--- config.mk ---
export PLATFORM = asap7
export DESIGN_NAME = sha256_padder
export DESIGN_NICKNAME = d
export VERILOG_FILES = /design/src/rtl/sha256_padder.sv
export SDC_FILE = /design/constraint.sdc
export NUM_CORES = 1
export LEC_CHECK = 0
export BUFFER_PORTS_ARGS = -buffer_cell BUFx2_ASAP7_75t_R
export CORE_UTILIZATION = 55
export CORNER = BC
export DETAILED_ROUTE_END_ITERATION = 10
export HOLD_SLACK_MARGIN = 2.0
export PLACE_DENSITY = 0.86
export SKIP_CTS_REPAIR_TIMING = 1
export SLEW_MARGIN = 20
export SYNTH_ARGS = -nofsm -noshare
export SYNTH_HDL_FRONTEND = slang
export SYNTH_SLANG_ARGS = --single-unit
--- constraint.sdc ---
# times in ps, capacitances in fF
create_clock -name clk -period 330 [get_ports clk]
set_input_delay 16.5 -clock clk [delete_from_list [all_inputs] [get_ports clk]]
set_output_delay 16.5 -clock clk [all_outputs]
set_load 2 [all_outputs]
--- src/rtl/sha256_padder.sv ---
// sha256_padder: SHA-256 message padding of a byte stream into 16-word 512-bit blocks
module sha256_padder (
  input  logic        clk,
  input  logic        reset,
  input  logic        in_valid,
  output logic        in_ready,
  input  logic [7:0]  in_data,
  input  logic        in_last,
  input  logic        in_nobyte,
  output logic        out_valid,
  input  logic        out_ready,
  output logic [31:0] out_word,
  output logic [3:0]  out_idx,
  output logic        out_blk_end,
  output logic        out_msg_end
);
  localparam logic [1:0] S_DATA  = 2'd0;
  localparam logic [1:0] S_PAD80 = 2'd1;
  localparam logic [1:0] S_ZERO  = 2'd2;
  localparam logic [1:0] S_LEN   = 2'd3;
  logic [1:0]  r_state;
  logic [5:0]  r_pos;
  logic [60:0] r_len;
  logic [1:0]  r_lane;
  logic [23:0] r_sh;
  logic        w_slot, w_acc, w_msg, w_push, w_len_done;
  logic [7:0]  w_byte;
  logic [5:0]  w_pos_nx;
  logic [63:0] w_bits;
  assign w_slot     = !out_valid || out_ready;
  assign in_ready   = reset && r_state == S_DATA && w_slot;
  assign w_acc      = in_valid && in_ready;
  assign w_msg      = w_acc && !(in_last && in_nobyte);
  assign w_bits     = {r_len, 3'b000};
  assign w_pos_nx   = r_pos + 6'd1;
  assign w_len_done = r_state == S_LEN && w_slot && r_pos == 6'd63;
  // Choose the byte entering the packer this cycle: message data or padding
  always_comb begin
    w_push = (r_state == S_DATA) ? w_msg : w_slot;
    w_byte = (r_state == S_DATA)  ? in_data :
             (r_state == S_PAD80) ? 8'h80 :
             (r_state == S_ZERO)  ? 8'h00 :
             w_bits[{~r_pos[2:0], 3'b000} +: 8];
  end
  // Padding sequencer: state, block position and message length
  always_ff @(posedge clk or negedge reset) begin
    if (!reset) begin
      r_state <= S_DATA;
      r_pos   <= '0;
      r_len   <= '0;
    end else begin
      if (w_acc && in_last)
        r_state <= S_PAD80;
      else if (r_state == S_PAD80 && w_slot)
        r_state <= (w_pos_nx == 6'd56) ? S_LEN : S_ZERO;
      else if (r_state == S_ZERO && w_slot && w_pos_nx == 6'd56)
        r_state <= S_LEN;
      else if (w_len_done)
        r_state <= S_DATA;
      if (w_push)
        r_pos <= w_pos_nx;
      if (w_len_done)
        r_len <= '0;
      else if (w_msg)
        r_len <= r_len + 61'd1;
    end
  end
  // Packer: collect bytes, the fourth one loads the output word
  always_ff @(posedge clk or negedge reset) begin
    if (!reset) begin
      r_lane      <= '0;
      r_sh        <= '0;
      out_valid   <= 1'b0;
      out_word    <= '0;
      out_idx     <= '0;
      out_blk_end <= 1'b0;
      out_msg_end <= 1'b0;
    end else begin
      if (w_push) begin
        r_lane <= r_lane + 2'd1;
        r_sh   <= {r_sh[15:0], w_byte};
      end
      if (w_push && r_lane == 2'd3) begin
        out_valid   <= 1'b1;
        out_word    <= {r_sh, w_byte};
        out_idx     <= r_pos[5:2];
        out_blk_end <= r_pos[5:2] == 4'd15;
        out_msg_end <= w_len_done;
      end else if (out_ready) begin
        out_valid <= 1'b0;
      end
    end
  end
endmodule
# Word level (Yosys, flattened, before mapping)
# Cells that the tools add are included.
[word_totals]
register_bits = 134
latch_bits = 0
ramBits = 0
romBits = 0
inputBits = 14
out_inout_bits = 40
word_cells = 54
memories = 0
[classes]
n_addsub = 3
n_mul = 0
div_mod_pow = 0
magnitude_cmp = 0
n_eq_ne = 7
shift = 1
muxes = 13
bitwise_logic = 1
n_reduce_logical = 19
[ops]
columns = ["op", "count"]
rows = [
  ["$mux 61", 2],
  ["$shiftx 64x7->8", 1],
  ["$add 61x1->61 const B", 1],
  ["$mux 8", 3],
  ["$eq 6x6->1 const B", 2],
  ["$logic_and 1x1->1", 12],
  ["$mux 2", 4],
  ["$add 6x1->6 const B", 1],
  ["$eq 2x2->1 const B", 3],
  ["$eq 4x4->1 const B", 1],
  ["$mux 1", 4],
  ["$reduce_bool 2->1", 2],
  ["$reduce_bool 4->1", 1],
  ["$not 3->3", 1],
  ["$add 2x1->2 const B", 1],
  ["$eq 2x1->1 const B", 1],
  ["$logic_not 1->1", 2],
  ["$logic_not 2->1", 1],
  ["$logic_or 1x1->1", 1],
]

# Logic depth before layout (Yosys ltp)
# Gate-level depths: netlist of run 1.
[depth]
word_depth = 8
mapped_depth = 7
ltp_nobuf = 5

# Worst setup path before layout of run 1
# OpenSTA, ideal clock, no wires.
[synth_timing]
kind = "reg-to-reg"
start = "reg r_len[0]"
end = "reg r_len[21]"
setup_time_ps = 14.6
t_arrival_ps = 218.9
required_ps = 315.4
path_slack_ps = 96.5
stages_incl_launch_ff = 8
n_path_buf = 2
period_less_slack_ps = 233.5
cell_sequence = "DFFASRHQNx1 BUFx6f OR3x1 OR5x1 BUFx3 OR4x1 XOR2x2 AND2x2"
[synth_via]
elab_chain_cells = 3
[synth_rtl]
columns = ["item", "line", "rtl"]
rows = [
  ["start: declaration", "23", "logic [60:0] r_len;"],
  ["start signal: assignment", "65", "r_len <= r_len + 61'd1;"],
  ["$add 61x1->61", "65", ""],
  ["$mux 61", "64", "else if (w_msg)"],
  ["$mux 61", "62", "if (w_len_done)"],
]
# Every way passes these cells. The select of a mux whose other input is x is not followed.
# A chain may end at the register's enable or synchronous reset.

# Worst setup path after layout of run 1
[layout_timing]
start = "reg r_len[1]"
end = "reg r_len[11]"
# Same word-level chain as after synthesis.

==> reports/summary.txt, run 1 <==
Pleak = 68.75 nW
Yosys top cell area share = 42.81%
r2r setup slk = 49 ps
first-pass GRT wire length = 3.981 mm
Peak VDD IR = 0.008580 V
H-tree depth = 4
CP arrival = 331 ps
clock sink total = 134
die height = 16.69 µm
DRC Markers = 0
mapped cell area = 118.7 µm²
final wirelength = 2.605 mm
Clk Latency, worst-skew pair = 64 ps
synth warn = 1
DR pass1 iterations = 4
die extent in x = 16.69 µm
Worst setup EP type = flip-flop
root buf cell = BUFx4
Rows = 54
vias in the first global route = 7855
Peak Freq = 3553 MHz
Critical path buffers and inverters = 1
largest area contributor in the netlist = DFFASRHQNx1
I/O Buffers = 53
worst r2r src = r_len[1]
R2R depth = 6
Distinct cells, synth = 32
Avg Synthesized Cell Area = 0.1408 µm²
crit-path max cell delay = 78 ps
CORE AREA = 213.4 µm²
Final setup viols = 0
GRT Overall Usage = 10.97%
crit path launch type = flip-flop
die area = 278.5 µm²
setup_tns = 0 ps
largest net degree at the start of global routing = 136
failing checks = hold timing
routability cong. = 0.6081
Hold Vio Cnt, Final = 10
data required time of the worst path = 379 ps
Max FO, Critical Path = 18
CTS Buf Count = 17
Worst-path clk slew = 13 ps
CTS tree = done
reg2reg end = r_len[11]
fillcell total = 940
vias per cell = 7.855
Yosys reg bits = 134
Routed WL per cell = 2.248 µm
cell count after synthesis = 843
Seq/Total Area, Yosys = 42.81%
total congestion overflow = 0
max-cap viol count = 0
IO Pins = 54
min Tclk post-route = 281.5 ps
initial core utilization = 55.62%
number of antenna repair diodes = 0
hold crit path type = in2async
Layout Skew = 4.525 ps
RSZ-0062 raised after global routing = no
DP HPWL = 1.787 mm
crit share post-route = 85.29%
Hold WS = -8.975 ps
Routed Antenna Nets = 0
top cells by area, synth = DFFASRHQNx1, OR3x1, NAND2x1
relative max-transition margin = 5.359%
P per Cell Area = 21800 nW/µm²
area grow syn2layout = 16.44%
routed via count = 9104
delay-heaviest family, CP = simple AND/OR/NAND/NOR gates
final net count = 1052
worst-path cell chain = OR3x1 -> OR5x1 -> BUFx3 -> OR4x1 -> XOR2x2 -> AND2x2
Crit Path Class = reg2reg
Starting DRT DRC Count = 319
CTS max path bufs = 2
Tightest Pin Transition = 302.9 ps
CP max stage cell = OR5x1
status = finished, violations left
Final Max Slew Viols = 0
share of cells above drive strength 1 = 29.88%
==> state kept, by name, summed over array words and instances, names as in the netlist, 2 cells and up <==
name / cells
r_len: 61
out_word: 32
r_sh: 24
r_pos: 6
out_idx: 4
r_lane: 2
r_state: 2
==> Yosys cell counts <==
cell type / instances
OA22x2: 5
NOR2x1: 22
NOR3x1: 12
INVx1: 85
OA31x2: 2
AO21x1: 29
AND5x1: 8
BUFx6f: 3
XNOR2x2: 18
AOI21x1: 32
AOI22x1: 6
AND3x1: 42
TIEHIx1: 1
OR4x1: 48
XOR2x2: 11
NAND3x1: 3
OR2x2: 31
DFFASRHQNx1: 134
AND2x2: 34
OA211x2: 28
AND4x1: 1
BUFx2: 47
OAI21x1: 23
OA21x2: 45
OR5x1: 21
BUFx3: 7
AOI211x1: 5
NAND2x1: 64
AO31x2: 3
AO33x2: 1
OR3x1: 69
AO211x2: 3
==> metrics by stage <==
step	util, %	cells	total power [mW]	cell area, µm²	setup WS [ps]
final	64.76	1159	3.012	138.2	48.53
after global routing	64.76	1159	3.093	138.2	45.19
after CTS	63.74	1129	2.980	136.0	53.39
after detailed placement	60.35	1097	2.330	128.8	56.14
after global placement	60.35	1097	2.313	128.8	59.25
after floorplan	-	976	2.121	124.5	96.50
==> worst register-to-register path, delay by kind of cell (launching register included) <==
family | cells | stage delay, ps
DFF | 1 | 55
xor gates and xnor gates | 1 | 25
and+or+nand+nor | 4 | 149
buffers and inverters | 1 | 39
==> layer usage <==
metal	up-vias	GRT usage [%]	routed length (µm)
M7	-	0.1420	5
M6	4	0	2
M5	6	2.603	54
M4	70	2.778	404
M3	861	22.36	1323
M2	4963	25.89	814
M1	3200	-	-
==> power by group <==
part,internal [mW],switching [mW],total (mW)
clock network,0.330,0.322,0.652
registers,0.841,0.195,1.04
logic,0.640,0.684,1.32
total,1.81,1.20,3.01
==> worst max-delay path by stage <==
stage / start / to / cells after the start
finish: r_len[1] / r_len[11] / 6
global route: r_len[1] / r_len[11] / 6
CTS: r_len[1] / r_len[9] / 6
detailed placement: r_len[1] / r_len[9] / 6
global placement: r_len[1] / r_len[9] / 6
floorplan: r_len[0] / r_len[21] / 7
==> cells by family after synthesis <==
kind of cell	share of synthesized area, %
other	0.03686
XOR/XNOR	3.919
buffers and inverters	6.905
AND/OR/NAND/NOR	28.41
flip-flops	42.81
AO/OA/AOI/OAI	17.93
==> placed cells by master (no fill, tap or decap), types with 2 or more instances in the layout <==
cell,instances
DFFASRHQNx1,134
TIEHIx1,134
INVx1,85
BUFx2,82
OR3x1,69
NAND2x1,64
OR4x1,48
OA21x2,45
AND3x1,42
AND2x2,34
AOI21x1,32
OR2x2,31
AO21x1,29
OA211x2,28
OAI21x1,23
NOR2x1,22
OR5x1,21
XNOR2x2,18
BUFx10,16
BUFx3,16
NOR3x1,12
XOR2x2,11
AND5x1,8
AOI22x1,6
CKINVDCx6p67,6
OA22x2,5
AOI211x1,5
AO211x2,3
AO31x2,3
INVx5,3
CKINVDCx5p33,3
NAND3x1,2
OA31x2,2
BUFx6f,2
==> cell type report <==
cell class	instances	area [µm²]	share of cell area (%)
clock buffer	17	3.368	2.437
clock inverter	15	3.849	2.786
inverter	85	3.718	2.691
multi-input combinational	566	59.76	43.25
sequential	134	50.80	36.76
tap	108	3.149	2.279
tie	134	5.861	4.242
timing repair buffer	100	7.669	5.550
No activity file was read; power rests on OpenSTA's default activity.
==> run 2: changes to the inputs <==
--- a/config.mk
+++ b/config.mk
@@ -9,7 +9,7 @@
 export CORE_UTILIZATION = 55
 export CORNER = BC
 export DETAILED_ROUTE_END_ITERATION = 10
-export HOLD_SLACK_MARGIN = 2.0
+export HOLD_SLACK_MARGIN = 10.0
 export PLACE_DENSITY = 0.86
 export SKIP_CTS_REPAIR_TIMING = 1
 export SLEW_MARGIN = 20
==> reports/summary.txt, run 2 (synthesis gave the netlist of run 1 again) <==
die height = 16.69 µm
Crit Path Class = reg2reg
Peak VDD IR = 0.008205 V
number of antenna repair diodes = 0
crit path launch type = flip-flop
max-cap viol count = 0
CORE AREA = 213.4 µm²
Routed Antenna Nets = 0
Placed Instance Area = 128.8 µm²
die extent in x = 16.69 µm
Setup crit end = out_word[0]
DP HPWL = 1.787 mm
worst r2r src = r_state[0]
I/O Buffers = 53
DRT M2 WL = 834 µm
relative max-transition margin = 21.17%
final wirelength = 2.663 mm
R2R depth = 7
Top Registers = r_len (61), out_word (32), r_sh (24)
Routed WL per cell = 2.264 µm
routability cong. = 0.6081
Layout Utilization = 65.34%
vias in the first global route = 7855
M4 WL = 395 µm
sequential cell area = 50.80 µm²
CTS max path bufs = 2
Worst setup EP type = flip-flop
H-tree depth = 4
initial core utilization = 55.62%
fin area = 139.4 µm²
vias per cell = 7.875
Clk Latency, worst-skew pair = 64 ps
final net count = 1069
DR pass1 iterations = 4
WL M3 = 1.377 mm
share of cells above drive strength 1 = 30.99%
Peak Freq = 3435 MHz
Tightest Pin Transition = 252.3 ps
area grow syn2layout = 17.48%
DRC Markers = 0
Pleak = 69.56 nW
max reg flops = 61
root buf cell = BUFx4
first-pass GRT wire length = 3.981 mm
hold crit path type = in2async
fillcell total = 929
setup_tns = 0 ps
IO Pins = 54
CP arrival = 340 ps
clock sink total = 134
Pwr Total = 3.052 mW
CTS tree = done
failing checks = hold timing
Starting DRT DRC Count = 312
Rows = 54
Top reg by flops = r_len
Hold Vio Cnt, Final = 3
Final Max Slew Viols = 0
total congestion overflow = 0
crit share post-route = 88.23%
CP Launch Point = r_state[0]
area of the multi-input gates = 59.76 µm²
Max FO, Critical Path = 24
CTS Buf Count = 17
Worst-path clk slew = 13 ps
Final setup viols = 0
RSZ-0062 raised after global routing = no
most frequent cells in the layout = DFFASRHQNx1, TIEHIx1, BUFx2, INVx1, OR3x1
status = finished, violations left
r2r setup slk = 39 ps
die area = 278.5 µm²
data required time of the worst path = 379 ps
Hold WS = -11.31 ps
P per Cell Area = 21890 nW/µm²
min Tclk post-route = 291.2 ps
GRT Overall Usage = 10.97%
largest net degree at the start of global routing = 136
reg2reg end = out_word[0]
Layout Skew = 4.409 ps
routed via count = 9261
==> run 2: critical path, stage by stage, from the launching register on <==
cell and delay (ps):
DFFASRHQNx1 56, AND2x2 41, OR2x2 46, AO21x1 64
AOI21x1 16, BUFx2 19, AOI22x1 10, BUFx2 17
==> run 2: final cells by class <==
| type | count | area share [%] |
|---|---|---|
| flip-flops and latches | 134 | 36.44 |
| well taps | 108 | 2.259 |
| tie cells | 134 | 4.204 |
| clock inverters | 15 | 2.761 |
| multi-input cells | 566 | 42.87 |
| inverters | 85 | 2.667 |
| clock buffers | 17 | 2.416 |
| repair buffers | 117 | 6.390 |
==> run 2: how the worst min path moves through the flow <==
stage,endpoint,slack [ps]
floorplan,out_blk_end,-0.4
global placement,out_word[1],37
detailed placement,out_word[1],38
CTS,out_word[2],-29
global route,r_len[52],11
finish,r_pos[3],-11
==> run 2: where the power goes <==
| group | switching [mW] | leakage [nW] | internal [mW] | total, mW |
|---|---|---|---|---|
| clock | 0.322 | 4.68 | 0.330 | 0.652 |
| sequential | 0.196 | 15.4 | 0.841 | 1.04 |
| combinational | 0.699 | 49.5 | 0.664 | 1.36 |
==> run 2: metal layers <==
layer / part of all wire [%] / GRT usage [%]
M7: 0.11 / 0.1420
M6: 0 / 0
M5: 1.9 / 2.603
M4: 15 / 2.778
M3: 52 / 22.36
M2: 31 / 25.89
==> run 2: per-stage QoR <==
stage / setup WS [ps] / hold slack (ps) / cells
finish: 38.85 / -11.31 / 1176
global route: 35.06 / 10.82 / 1176
floorplan: 96.50 / -0.4035 / 976
detailed placement: 56.14 / 37.53 / 1097
CTS: 53.39 / -29.39 / 1129
global placement: 59.25 / 37.35 / 1097
==> run 3: changes to the inputs <==
--- a/config.mk
+++ b/config.mk
@@ -10,6 +10,7 @@
 export CORNER = BC
 export DETAILED_ROUTE_END_ITERATION = 10
 export HOLD_SLACK_MARGIN = 10.0
+export MAX_ROUTING_LAYER = M5
 export PLACE_DENSITY = 0.86
 export SKIP_CTS_REPAIR_TIMING = 1
 export SLEW_MARGIN = 20
==> reports/summary.txt, run 3 (synthesis gave the netlist of run 1 again) <==
CP Launch Point = r_state[1]
CP max stage cell = AO21x1
grt M2 use = 27.10%
relative max-transition margin = -7.541%
Layout Utilization = 64.97%
DP HPWL = 1.781 mm
setup_tns = 0 ps
area grow syn2layout = 16.81%
Pint = 1.848 mW
crit-path max cell delay = 62 ps
Worst-path clk slew = 13 ps
initial core utilization = 55.62%
Pleak = 69.61 nW
Final Max Slew Viols = 31
die extent in x = 16.69 µm
final net count = 1069
Top Registers = r_len (61), out_word (32), r_sh (24)
Hold WS = -12.91 ps
status = finished, violations left
failing checks = hold timing, slew limit
most frequent cells in the layout = DFFASRHQNx1, TIEHIx1, BUFx2, INVx1, OR3x1
P per Cell Area = 21990 nW/µm²
CP arrival = 337 ps
GRT M4 Usage = 2.639%
Seq pwr share = 34.0%
min Tclk post-route = 288.2 ps
GRT Max-Usage Layer = M2
number of antenna repair diodes = 0
clock sink total = 134
worst-path cell chain = AND2x2 -> OR2x2 -> AO21x1 -> AOI21x1 -> BUFx2 -> AOI22x1 -> BUFx2
Pwr Total = 3.048 mW
fin area = 138.6 µm²
Net Sw Power = 1.199 mW
max reg flops = 61
Hold Vio Cnt, Final = 3
RSZ-0062 raised after global routing = no
Peak Freq = 3470 MHz
CTS Buf Count = 17
first-pass GRT wire length = 3.944 mm
max-cap viol count = 0
root buf cell = BUFx4
share of cells above drive strength 1 = 30.99%
Top reg by flops = r_len
CTS tree = done
worst r2r src = r_state[1]
hold crit path type = in2async
Max FO, Critical Path = 24
total congestion overflow = 0
data required time of the worst path = 379 ps
Crit Path Class = reg2reg
routability cong. = 0.6627
final wirelength = 2.612 mm
I/O Buffers = 53
crit path launch type = flip-flop
DR pass1 iterations = 4
largest net degree at the start of global routing = 136
M3 usage = 21.57%
Final setup viols = 0
CORE AREA = 213.4 µm²
Starting DRT DRC Count = 379
Tightest Pin Transition = 344.1 ps
Rows = 54
DRC Markers = 0
GRT Overall Usage = 14.12%
R2R depth = 7
vias per cell = 7.575
routed via count = 8908
die height = 16.69 µm
Worst setup EP type = flip-flop
Placed Instance Area = 128.8 µm²
switching share of power = 39.35%
vias in the first global route = 7601
Peak VDD IR = 0.008432 V
CTS max path bufs = 2
cell mode on critical path = BUFx2
Routed Antenna Nets = 0
Clk network pwr share = 21.4%
Clk Latency, worst-skew pair = 64 ps
Routed WL per cell = 2.221 µm
M4 WL = 348 µm
die area = 278.5 µm²
Layout Skew = 4.266 ps
IO Pins = 54
DRT M2 WL = 892 µm
crit share post-route = 87.33%
power share of the combinational group = 44.5%
WL M3 = 1.334 mm
H-tree depth = 4
==> run 3: metal layers <==
metal  share of wire (%)  vias up
M6                     0        0
M4                    13       50
M5                   1.4        0
M7                     0        -
M3                    51      771
M1                     -     3234
M2                    34     4853
==> run 3: final cells by class <==
| type | count | area (µm²) |
|---|---|---|
| clock buffer | 18 | 3.601 |
| clock inverter | 14 | 2.814 |
| fill | 947 | 74.75 |
| inverter | 85 | 3.718 |
| multi-input combinational | 566 | 59.76 |
| sequential | 134 | 50.80 |
| tap | 108 | 3.149 |
| tie | 134 | 5.861 |
| timing repair buffer | 117 | 8.908 |
==> run 3: power by group through the flow <==
stage          combinational [mW]  sequential, mW  clock, mW
2_1_floorplan                1.13           0.994          0
3_3_place_gp                 1.27            1.04          0
3_5_place_dp                 1.29            1.04          0
4_1_cts                      1.29            1.03      0.655
5_1_grt                      1.41            1.05      0.678
6_report                     1.36            1.04      0.654
==> run 3: worst max-delay path: cells and delay by family (launching register included) <==
kind                   cells  cell delay (ps)
AO/OA/AOI/OAI              3               87
AND/OR/NAND/NOR            2               85
flip-flops                 1               57
buffers and inverters      2               36
==> run 3: path summary, 6_finish.rpt <==
| check | slack [ps] | end |
|---|---|---|
| min in group clk | 12 | r_sh[7] |
| hold reg to reg | 39 | r_sh[21] |
| hold / removal | -13 | r_pos[5] |
| setup / recovery | 42 | out_word[1] |
| max in group asynchronous | 229 | r_len[25] |
| setup reg to reg | 42 | out_word[1] |
==> run 3: metrics by stage <==
stage	instances	worst slack, ps
after floorplan	976	96.50
after global placement	1097	59.48
after detailed placement	1097	57.05
after CTS	1129	55.10
after global routing	1176	36.23
final	1176	41.80
